$ cat src/rtl/ahb_rr_burst_arbiter_pkg.sv
// Shared encodings for the AHB round-robin burst arbiter: HTRANS/HBURST codes,
// FSM state type, grant limit and the fixed-burst beat-count helper.
package ahb_rr_burst_arbiter_pkg;

    localparam logic [1:0] HTRANS_IDLE   = 2'b00;
    localparam logic [1:0] HTRANS_BUSY   = 2'b01;
    localparam logic [1:0] HTRANS_NONSEQ = 2'b10;
    localparam logic [1:0] HTRANS_SEQ    = 2'b11;

    localparam logic [2:0] HBURST_SINGLE = 3'b000;
    localparam logic [2:0] HBURST_INCR   = 3'b001;
    localparam logic [2:0] HBURST_WRAP4  = 3'b010;
    localparam logic [2:0] HBURST_INCR4  = 3'b011;
    localparam logic [2:0] HBURST_WRAP8  = 3'b100;
    localparam logic [2:0] HBURST_INCR8  = 3'b101;
    localparam logic [2:0] HBURST_WRAP16 = 3'b110;
    localparam logic [2:0] HBURST_INCR16 = 3'b111;

    localparam logic [3:0] GRANT_LIMIT = 4'd8;

    typedef enum logic [1:0] {
        ST_NOPORT = 2'd0,
        ST_OWNED  = 2'd1,
        ST_BURST  = 2'd2,
        ST_LOCKED = 2'd3
    } arb_state_t;

    // Beats remaining after the NONSEQ beat; 0 means not a fixed-length burst.
    function automatic logic [3:0] burst_beats(input logic [2:0] hburst);
        case (hburst)
            HBURST_WRAP4,  HBURST_INCR4:  return 4'd3;
            HBURST_WRAP8,  HBURST_INCR8:  return 4'd7;
            HBURST_WRAP16, HBURST_INCR16: return 4'd15;
            HBURST_SINGLE, HBURST_INCR:   return 4'd0;
            default:                      return 4'd0;
        endcase
    endfunction

endpackage

$ cat src/rtl/ahb_rr_burst_arbiter_pick.sv
// Combinational round-robin search: first requester starting at last_owner+1 (mod 4).
module ahb_rr_pick (
    input  logic [3:0] req,
    input  logic [1:0] last_owner,
    output logic [1:0] index,
    output logic       valid
);

    logic [1:0] cand;

    always_comb begin
        index = 2'd0;
        valid = 1'b0;
        cand  = 2'd0;
        // Walk from the farthest offset down so the nearest requester wins.
        for (int i = 4; i >= 1; i--) begin
            cand = last_owner + 2'(i);
            if (req[cand]) begin
                index = cand;
                valid = 1'b1;
            end
        end
    end

endmodule

$ cat src/rtl/ahb_rr_burst_arbiter.sv
// AHB output-stage arbiter: sticky round-robin grant with fixed-burst and lock holding.
// Optional NONSEQ grant limit enabled by defining ARB_GRANT_LIMIT_EN.
//
// state     | meaning
// ST_NOPORT | no port selected, no_port=1
// ST_OWNED  | port granted, re-arbitrated on every ready cycle
// ST_BURST  | fixed-length burst in flight, grant frozen until beat counter hits 0
// ST_LOCKED | locked sequence, grant frozen until HMASTLOCKM drops
module ahb_rr_burst_arbiter
    import ahb_rr_burst_arbiter_pkg::*;
(
    input  logic       HCLK,
    input  logic       HRESETn,
    input  logic [3:0] req_port,
    input  logic       HREADYM,
    input  logic       HSELM,
    input  logic [1:0] HTRANSM,
    input  logic [2:0] HBURSTM,
    input  logic       HMASTLOCKM,
    output logic [1:0] addr_in_port,
    output logic       no_port,
    output logic       burst_hold
);

    arb_state_t state_q, state_d;
    logic [1:0] owner_q, owner_d;
    logic [1:0] last_q, last_d;
    logic [3:0] beat_q, beat_d;
    logic       no_port_q, no_port_d;
    logic       burst_hold_q, burst_hold_d;

    logic [1:0] pick_index;
    logic       pick_valid;
    logic       owner_active, burst_start, arb_point, limit_cut, keep_owner;

    ahb_rr_pick u_pick (
        .req        (req_port),
        .last_owner (last_q),
        .index      (pick_index),
        .valid      (pick_valid)
    );

    assign owner_active = req_port[owner_q] | (HSELM & (HTRANSM != HTRANS_IDLE));
    assign burst_start  = (HTRANSM == HTRANS_NONSEQ) & (burst_beats(HBURSTM) != 4'd0);
    // LOCKED only reaches here when HMASTLOCKM=0, i.e. on the release cycle.
    assign arb_point    = (state_q != ST_BURST) | (beat_q == 4'd0) |
                          (HTRANSM == HTRANS_IDLE) | (HTRANSM == HTRANS_NONSEQ);

`ifdef ARB_GRANT_LIMIT_EN
    logic [3:0] gcnt_q;
    logic       others_req, grant_change;

    assign others_req   = |(req_port & ~(4'b0001 << owner_q));
    // Starting a fixed burst is never cut, so the burst runs to completion.
    assign limit_cut    = (gcnt_q >= GRANT_LIMIT) & others_req & ~burst_start;
    assign grant_change = ~HMASTLOCKM & arb_point & ~keep_owner & pick_valid;

    always_ff @(posedge HCLK or negedge HRESETn) begin
        if (!HRESETn) begin
            gcnt_q <= 4'd0;
        end else if (HREADYM) begin
            if (grant_change)
                gcnt_q <= 4'd0;
            else if ((HTRANSM == HTRANS_NONSEQ) && (gcnt_q != 4'hF))
                gcnt_q <= gcnt_q + 4'd1;
        end
    end
`else
    assign limit_cut = 1'b0;
`endif

    assign keep_owner = owner_active & ~limit_cut;

    always_comb begin
        state_d      = state_q;
        owner_d      = owner_q;
        last_d       = last_q;
        beat_d       = beat_q;
        no_port_d    = no_port_q;
        burst_hold_d = burst_hold_q;
        if (HMASTLOCKM) begin
            state_d      = ST_LOCKED;
            beat_d       = 4'd0;
            burst_hold_d = 1'b0;
        end else if (arb_point) begin
            beat_d       = 4'd0;
            burst_hold_d = 1'b0;
            if (keep_owner) begin
                no_port_d = 1'b0;
                if (burst_start) begin
                    state_d      = ST_BURST;
                    beat_d       = burst_beats(HBURSTM);
                    burst_hold_d = 1'b1;
                end else begin
                    state_d = ST_OWNED;
                end
            end else if (pick_valid) begin
                owner_d   = pick_index;
                last_d    = pick_index;
                no_port_d = 1'b0;
                state_d   = ST_OWNED;
            end else if (HSELM && !no_port_q) begin
                state_d = ST_OWNED;
            end else begin
                state_d   = ST_NOPORT;
                no_port_d = 1'b1;
            end
        end else begin
            case (HTRANSM)
                HTRANS_SEQ:  beat_d = beat_q - 4'd1;
                HTRANS_BUSY: beat_d = beat_q;
                default:     beat_d = beat_q;
            endcase
        end
    end

    always_ff @(posedge HCLK or negedge HRESETn) begin
        if (!HRESETn) begin
            state_q      <= ST_NOPORT;
            owner_q      <= 2'd0;
            last_q       <= 2'd3;
            beat_q       <= 4'd0;
            no_port_q    <= 1'b1;
            burst_hold_q <= 1'b0;
        end else if (HREADYM) begin
            state_q      <= state_d;
            owner_q      <= owner_d;
            last_q       <= last_d;
            beat_q       <= beat_d;
            no_port_q    <= no_port_d;
            burst_hold_q <= burst_hold_d;
        end
    end

    assign addr_in_port = owner_q;
    assign no_port      = no_port_q;
    assign burst_hold   = burst_hold_q;

endmodule

$ cat config.mk
export PLATFORM = asap7
export DESIGN_NAME = ahb_rr_burst_arbiter
export DESIGN_NICKNAME = d
export VERILOG_FILES = /design/src/rtl/ahb_rr_burst_arbiter_pkg.sv /design/src/rtl/ahb_rr_burst_arbiter_pick.sv /design/src/rtl/ahb_rr_burst_arbiter.sv
export SDC_FILE = /design/constraint.sdc
export NUM_CORES = 1
export LEC_CHECK = 0
export ABC_AREA = 1
export BUFFER_PORTS_ARGS = -buffer_cell BUFx2_ASAP7_75t_R
export CAP_MARGIN = 20
export CORE_MARGIN = 2
export CORE_UTILIZATION = 36
export CORNER = BC
export CTS_BUF_LIST = BUFx8_ASAP7_75t_R
export DETAILED_ROUTE_END_ITERATION = 7
export GPL_ROUTABILITY_DRIVEN = 0
export SLEW_MARGIN = 40
export SYNTH_ARGS = -nofsm -noshare
export SYNTH_HDL_FRONTEND = slang
export SYNTH_SLANG_ARGS = --single-unit
export TNS_END_PERCENT = 20
$ cat constraint.sdc
# times in ps, capacitances in fF
create_clock -name HCLK -period 570 [get_ports HCLK]
set_input_delay 28.5 -clock HCLK [delete_from_list [all_inputs] [get_ports HCLK]]
set_output_delay 28.5 -clock HCLK [all_outputs]
set_load 10 [all_outputs]
==> results of run 1 <==
-- routing by layer --
metal / share of wire / wire length, um
M2: 0.44 / 141
M5: 0.019 / 6
M6: 0 / 0
M7: 0 / 0
M4: 0.084 / 27
M3: 0.45 / 145
-- cell families (layout without fill, tap and decap cells) --
logic type	after synthesis	in the layout	share of synthesized area
other cells	1	12	0.002508
flops	12	12	0.2609
compound gates	36	36	0.2341
xor+xnor	3	3	0.02759
simple gates	68	68	0.3796
buf+inv	30	48	0.09532
-- layout make-up --
| cell class | count | share of cell area |
|---|---|---|
| Tap cell | 50 | 0.07008 |
| Multi-Input combinational cell | 107 | 0.5375 |
| Clock buffer | 3 | 0.02523 |
| Inverter | 28 | 0.06377 |
| Timing Repair Buffer | 17 | 0.05957 |
| Tie cell | 12 | 0.02523 |
| Sequential cell | 12 | 0.2186 |
-- Yosys cell counts --
cell	instances
AND2x2	5
AND2x4	1
AND3x1	3
AO21x1	8
AO21x2	1
AOI211x1	2
AOI21x1	5
AOI22x1	1
BUFx12f	1
BUFx2	1
DFFASRHQNx1	12
INVx1	24
INVx2	2
INVx3	1
INVx4	1
NAND2x1	33
NAND2x2	3
NAND3x1	1
NOR2x1	16
NOR2x2	5
NOR3x1	1
OA21x2	1
OAI21x1	18
TIEHIx1	1
XNOR2x2	1
XOR2x2	2
-- through the flow --
stage,cells,hold slack [ps],area (sq um)
CTS,228,0.1028,20.73
detailed placement,225,32.71,20.21
global placement,225,32.88,20.21
global route,229,11.71,20.81
floorplan,161,2.708,17.92
finish,229,11.11,20.81
-- worst paths after layout --
check	from	end	slack [ps]	cells after the start
setup / recovery	last_q[0]	addr_in_port[0]	332	10
hold / removal	HRESETn	burst_hold	11	2
setup reg to reg	last_q[0]	addr_in_port[0]	332	10
hold reg to reg	state_q[1]	state_q[1]	41	1
max in group asynchronous	HRESETn	no_port	533	2
min in group HCLK	HREADYM	state_q[0]	18	3
-- state kept, by name, summed over array words and instances, names as in the netlist --
| signal | flops |
|---|---|
| last_q | 2 |
| burst_hold | 1 |
| addr_in_port | 2 |
| beat_q | 4 |
| no_port | 1 |
| state_q | 2 |
-- timing repair --
item / CTS / global route
hold endpoints to repair: 0 / 1
setup buffers: 0 / 0
hold buffers: 0 / 1
-- report_power, final --
part	total (mW)	switching, mW	internal [mW]
Sequential	0.0469	0.0129	0.0340
Clock	0.0347	0.0109	0.0238
Combinational	0.131	0.0831	0.0476
-- placed cells by master, fill, tap and decap left out, types with 5 or more instances in the layout --
cell type    count
AND2x2           5
AO21x1           8
AOI21x1          5
BUFx2           17
DFFASRHQNx1     12
INVx1           24
NAND2x1         33
NOR2x1          16
NOR2x2           5
OAI21x1         18
TIEHIx1         12
==> flow_summary.yaml, run 1 <==
job:
  drv_cap: 0
global_routing:
  use_m3: 0.06595
  m4_usage: 0.01881
  grt_busiest_layer: "M2"
  grtUsageTotal: 0.03488
  grt_pass1_wl_um: 558
  grt_max_degree: 13
  overflow: 0
  m2_usage: 0.07893
  grt_pass1_vias: 1224
critical_path:
  critPathArrivalTime_ps: 257
  cp_slowest_cell: "DFFASRHQNx1"
  crit_fanout: 11
  startpoint_type: "flop"
  cpLargestDelayFamily: "simple AND/OR/NAND/NOR gates"
  max_stage_delay_ps: 78
  crit_chain: "INVx2 -> NAND2x1 -> NAND2x1 -> NAND2x2 -> INVx3 -> NAND2x2 -> NAND2x2 -> NOR2x2 -> OAI21x1 -> NAND2x1"
  required_ps: 590
  critPathKind: "flop to flop"
  end_kind: "flop"
  crit_buf_inv: 2
routing:
  wl_per_cell_um: 1.402
  remaining_drc_errors: 0
  firstDrtPassIters: 2
  via_per_inst: 5.262
  ant_nets: 0
  totalWireLength_um: 321
  drt-initial-drc-count: 16
  num_vias: 1205
power:
  p_leak_nw: 10.48
  ir_worst_vdd_uv: 1460
  power.density_nw_per_um2: 10200
  power_mw: 0.2123
timing:
  skew_ps: 1.035
  layout_min_cycle_time_ps: 237.7
  rsz0062_at_grt: "false"
  fin_crit_sh: 0.4169
  worst_slew_pin_slew_ps: 90.18
  slew_headroom: 0.7182
  hold_viol: 0
  tns_ps: 0
  maxSlewViolCount: 0
  fin_ws_ps: 332.3
  finalSetupViolCount: 0
  max_freq_mhz: 4208
synth:
  yosysTopAreaCellShare: 0.2609
  ys_warn_count: 1
  ys_ff_latch: 12
  synth.largest_area_cell: "DFFASRHQNx1"
  synth_seq_area_share: 0.2609
  syn-instance-count: 150
  syn_area_sq_um: 17.44
  synth_area_leaders: "DFFASRHQNx1 26%, NAND2x1 17%, OAI21x1 12%, NOR2x1 8.0%, INVx1 6.0%"
  yosys.cell_types.count: 26
  avgSynthCellArea_sq_um: 0.1163
place:
  dp_hpwl_um: 285.3
  port_buffers: 16
  dp_slack_ps: 332.2
layout:
  diodes: 0
  multi_input_area_sq_um: 11.18
  drive_gt1_frac: 0.2402
  fin_nets: 195
  syn_to_final_growth_pct: 19.31
  regArea_sq_um: 4.549
  fillers: 252
  utilization: 0.4494
min_path:
  min_path_type: "input port to async pin"
cts:
  clock_sinks: 12
  numCtsBuffers: 3
  clock_latency_ps: 33
  cts-root-buf: "BUFx8"
  cts-resized-gates: 0
  cts_tree: "built"
  clkSlewWorstSetupHoldPaths_ps: 9
  clockBufferDepth: 2
  htree_levels: 1
floorplanning:
  core_sq_um: 46.29
  die_h_um: 10.96
  rows: 25
  die_w_um: 10.96
  num_io_pins: 18
  start_util: 0.3767
  die_area_sq_um: 120.1
outcome:
  status: "complete, no violations"
No activity file was read; power rests on OpenSTA's default activity.
==> run 2: changes to the inputs <==
==> constraint.sdc (replaced) <==
# times in ps, capacitances in fF
create_clock -name HCLK -period 222 [get_ports HCLK]
set_input_delay 11.1 -clock HCLK [delete_from_list [all_inputs] [get_ports HCLK]]
set_output_delay 11.1 -clock HCLK [all_outputs]
set_load 10 [all_outputs]
==> flow_summary.yaml, run 2 (same netlist as run 1, synthesis figures left out) <==
layout:
  largest-register: "beat_q"
  layout_common_cells: "33 x NAND2x1, 24 x INVx1, 18 x OAI21x1, 18 x BUFx2, 16 x NOR2x1"
  layout.cells.non_filler: 232
  drive_gt1_frac: 0.2527
  fin_nets: 197
  syn_to_final_growth_pct: 21.57
  diodes: 0
  final_area_sq_um: 21.20
  final_common_cell: "NAND2x1"
  largest_reg_flops: 4
place:
  place_inst: 226
  place_area_sq_um: 20.35
  dp_slack_ps: 19.66
  dp_hpwl_um: 274
  port_buffers: 16
power:
  p_leak_nw: 10.85
  power_mw: 0.5726
  ir_worst_vdd_uv: 3776
  power.density_nw_per_um2: 27010
routing:
  totalWireLength_um: 308
  via_per_inst: 5.315
  firstDrtPassIters: 2
  ant_nets: 0
  remaining_drc_errors: 0
  num_vias: 1233
  wl_per_cell_um: 1.328
  drt-initial-drc-count: 14
timing:
  max_freq_mhz: 4921
  maxSlewViolCount: 0
  layout_min_cycle_time_ps: 203.2
  slew_headroom: 0.8249
  worst_slew_pin_slew_ps: 56.04
  fin_ws_ps: 18.78
  finalSetupViolCount: 0
  fin_crit_sh: 0.9154
  hold_viol: 0
  tns_ps: 0
  skew_ps: 0.7974
  rsz0062_at_grt: "false"
job:
  drv_cap: 0
floorplanning:
  start_util: 0.3767
  num_io_pins: 18
  die_h_um: 10.96
  rows: 25
  core_sq_um: 46.29
  die_w_um: 10.96
  die_area_sq_um: 120.1
cts:
  cts-resized-gates: 0
  hold_buffers: 2
  cts_tree: "built"
  clockBufferDepth: 2
  clkSlewWorstSetupHoldPaths_ps: 9
  clock_latency_ps: 33
  cts-root-buf: "BUFx8"
  htree_levels: 1
  clock_sinks: 12
  numCtsBuffers: 3
  cts_setup_buffers: 0
critical_path:
  critPathArrivalTime_ps: 223
  end_kind: "flop"
  startpoint_type: "flop"
  critPathKind: "flop to flop"
  crit_fanout: 6
  required_ps: 242
global_routing:
  overflow: 0
  grt_max_degree: 13
  grt_pass1_wl_um: 524
  grtUsageTotal: 0.03321
  grt_pass1_vias: 1148
outcome:
  status: "complete, no violations"
min_path:
  min_path_type: "input port to flop"
run 2: path summary, 6_finish.rpt:
| kind | start | end | slack [ps] | cells after the start |
|---|---|---|---|---|
| worst min-delay path | HREADYM | state_q[0] | 0.4 | 3 |
| max in group asynchronous | HRESETn | last_q[0] | 190 | 3 |
| min in group asynchronous | HRESETn | beat_q[0] | 4 | 3 |
| worst max-delay path | last_q[0] | last_q[0] | 19 | 11 |
| worst min register to register | state_q[1] | state_q[1] | 41 | 1 |
| worst max register to register | last_q[0] | last_q[0] | 19 | 11 |
run 2: final cells by class:
| class | instances | area [sq um] |
|---|---|---|
| tap | 50 | 1.458 |
| multi-input combinational | 107 | 11.18 |
| fill | 265 | 25.09 |
| inverter | 28 | 1.327 |
| tie | 12 | 0.5249 |
| sequential | 12 | 4.549 |
| timing repair buffer | 19 | 1.458 |
| clock buffer | 4 | 0.6998 |
run 2: power breakdown:
| part | internal, mW | switching (mW) |
|---|---|---|
| clock | 0.0811 | 0.0303 |
| combinational | 0.128 | 0.222 |
| sequential | 0.0873 | 0.0237 |
run 2: metal layers:
| metal | vias to the layer above | global-route usage | wire length (um) |
|---|---|---|---|
| M6 | 0 | 0 | 0 |
| M1 | 514 | - | - |
| M7 | - | 0 | 0 |
| M2 | 665 | 0.07802 | 143 |
| M3 | 46 | 0.05638 | 131 |
| M4 | 8 | 0.01683 | 22 |
| M5 | 0 | 0.01154 | 11 |
run 2: critical path, stage by stage (launching register included):
cell         delay, ps
DFFASRHQNx1         55
INVx2               23
NAND2x1             10
NAND2x1             16
NAND2x2             14
INVx3                8
NAND2x2              7
NAND2x2             13
NOR2x2              13
INVx4               10
NAND2x1              8
NAND2x1             10
run 2: stage by stage:
step / hold WS [ps] / util
finish: 0.3706 / 0.4580
global route: 0.5947 / 0.4580
CTS: 0.3365 / 0.4580
detailed placement: 15.52 / 0.4397
global placement: 15.35 / 0.4397
floorplan: -14.69 / -
==> run 3: changes to the inputs <==
--- a/config.mk
+++ b/config.mk
@@ -6,14 +6,15 @@
 export NUM_CORES = 1
 export LEC_CHECK = 0
 export ABC_AREA = 1
+export ABC_CLOCK_PERIOD_IN_PS = 222
 export BUFFER_PORTS_ARGS = -buffer_cell BUFx2_ASAP7_75t_R
 export CAP_MARGIN = 20
 export CORE_MARGIN = 2
 export CORE_UTILIZATION = 36
 export CORNER = BC
-export CTS_BUF_LIST = BUFx8_ASAP7_75t_R
 export DETAILED_ROUTE_END_ITERATION = 7
 export GPL_ROUTABILITY_DRIVEN = 0
+export SKIP_LAST_GASP = 1
 export SLEW_MARGIN = 40
 export SYNTH_ARGS = -nofsm -noshare
 export SYNTH_HDL_FRONTEND = slang
==> flow_summary.yaml, run 3 (same netlist as run 1, synthesis figures left out) <==
floorplanning:
  core_sq_um: 46.29
  die_h_um: 10.96
  die_area_sq_um: 120.1
  start_util: 0.3767
  num_io_pins: 18
  die_w_um: 10.96
  rows: 25
critical_path:
  r2r-end: "last_q[0]"
  crit_buf_inv: 3
  critPathArrivalTime_ps: 223
  r2r-start: "last_q[0]"
  max_stage_delay_ps: 57
  crit_fanout: 6
  cp_common_cell: "NAND2x1"
  cp_slowest_cell: "DFFASRHQNx1"
  required_ps: 241
  r2r_slack_ps: 18
  crit_chain: "INVx2 -> NAND2x1 -> NAND2x1 -> NAND2x2 -> INVx3 -> NAND2x2 -> NAND2x2 -> NOR2x2 -> INVx4 -> NAND2x1 -> NAND2x1"
  startpoint_type: "flop"
  cpLargestDelayFamily: "simple AND/OR/NAND/NOR gates"
  reg2regPathDepth: 11
  critPathKind: "flop to flop"
  end_kind: "flop"
place:
  port_buffers: 16
  place_inst: 226
  dp_hpwl_um: 274
  place_area_sq_um: 20.35
  dp_slack_ps: 19.66
cts:
  numCtsBuffers: 3
  cts-root-buf: "BUFx2"
  htree_levels: 1
  cts-resized-gates: 0
  clock_latency_ps: 30
  cts_tree: "built"
  clock_sinks: 12
  cts_setup_buffers: 0
  clockBufferDepth: 2
  hold_buffers: 2
  clkSlewWorstSetupHoldPaths_ps: 17
global_routing:
  use_m3: 0.05663
  m4_usage: 0.01683
  grt_busiest_layer: "M2"
  grt_pass1_vias: 1157
  m2_usage: 0.07860
  grtUsageTotal: 0.03286
  grt_max_degree: 13
  overflow: 0
  grt_pass1_wl_um: 526
routing:
  num_vias: 1229
  firstDrtPassIters: 2
  via_per_inst: 5.275
  drt-initial-drc-count: 14
  ant_nets: 0
  remaining_drc_errors: 0
  wl_per_cell_um: 1.318
  totalWireLength_um: 307
timing:
  hold_ws_ps: 3.300
  fin_crit_sh: 0.9190
  finalSetupViolCount: 0
  tns_ps: 0
  layout_min_cycle_time_ps: 204.0
  rsz0062_at_grt: "false"
  slew_headroom: 0.8236
  maxSlewViolCount: 0
  worst_slew_pin_slew_ps: 56.46
  fin_ws_ps: 17.99
  skew_ps: 1.718
  hold_viol: 0
  max_freq_mhz: 4902
layout:
  multi_input_area_sq_um: 11.18
  final_area_sq_um: 20.97
  syn_to_final_growth_pct: 20.23
  diodes: 0
  utilization: 0.4529
  drive_gt1_frac: 0.2568
  fin_nets: 198
  regArea_sq_um: 4.549
  layout.cells.non_filler: 233
  largest_reg_flops: 4
  largest-register: "beat_q"
  layout_common_cells: "33 x NAND2x1, 24 x INVx1, 22 x BUFx2"
  fillers: 267
  final_common_cell: "NAND2x1"
power:
  power_mw: 0.5272
  pwr-share-comb: 0.665
  p_int_mw: 0.2538
  pwr-share-seq: 0.209
  swShare: 0.5186
  power.density_nw_per_um2: 25150
  ir_worst_vdd_uv: 3757
  switchingPower_mw: 0.2734
  p_leak_nw: 10.57
  clkPwrFrac: 0.126
min_path:
  min_path_type: "input port to flop"
  hold_end: "state_q[0]"
  hold_start: "HMASTLOCKM"
  hold_depth: 3
outcome:
  status: "complete, no violations"
job:
  drv_cap: 0
run 3: cell type report:
cell class | instances | share of cell area
Clock buffer | 4 | 0.01878
Sequential cell | 12 | 0.2170
Tap cell | 50 | 0.06954
Tie cell | 12 | 0.02503
Inverter | 28 | 0.06328
Timing Repair Buffer | 20 | 0.07302
Multi-Input combinational cell | 107 | 0.5334
run 3: power by group through the flow:
| stage | Sequential (mW) | Clock (mW) | Combinational [mW] |
|---|---|---|---|
| floorplan | 0.109 | 0 | 0.324 |
| global placement | 0.112 | 0 | 0.348 |
| detailed placement | 0.112 | 0 | 0.351 |
| CTS | 0.111 | 0.0683 | 0.353 |
| global route | 0.112 | 0.0708 | 0.367 |
| finish | 0.110 | 0.0664 | 0.350 |
run 3: worst min-delay path, stage by stage:
cell and delay (ps):
BUFx2 17, OAI21x1 12, OAI21x1 6
run 3: worst max-delay path by stage:
stage	start	endpoint	cells past startpoint
after floorplan	last_q[0]	addr_in_port[0]	11
after global placement	last_q[0]	last_q[0]	10
after detailed placement	last_q[0]	addr_in_port[0]	10
after CTS	last_q[0]	addr_in_port[0]	10
after global routing	last_q[0]	addr_in_port[0]	10
final	last_q[0]	last_q[0]	11
run 3: metal layers:
layer / vias to the layer above / wire length [um]
M1: 516 / -
M2: 662 / 142
M3: 45 / 131
M4: 6 / 22
M5: 0 / 10
M6: 0 / 0
M7: - / 0
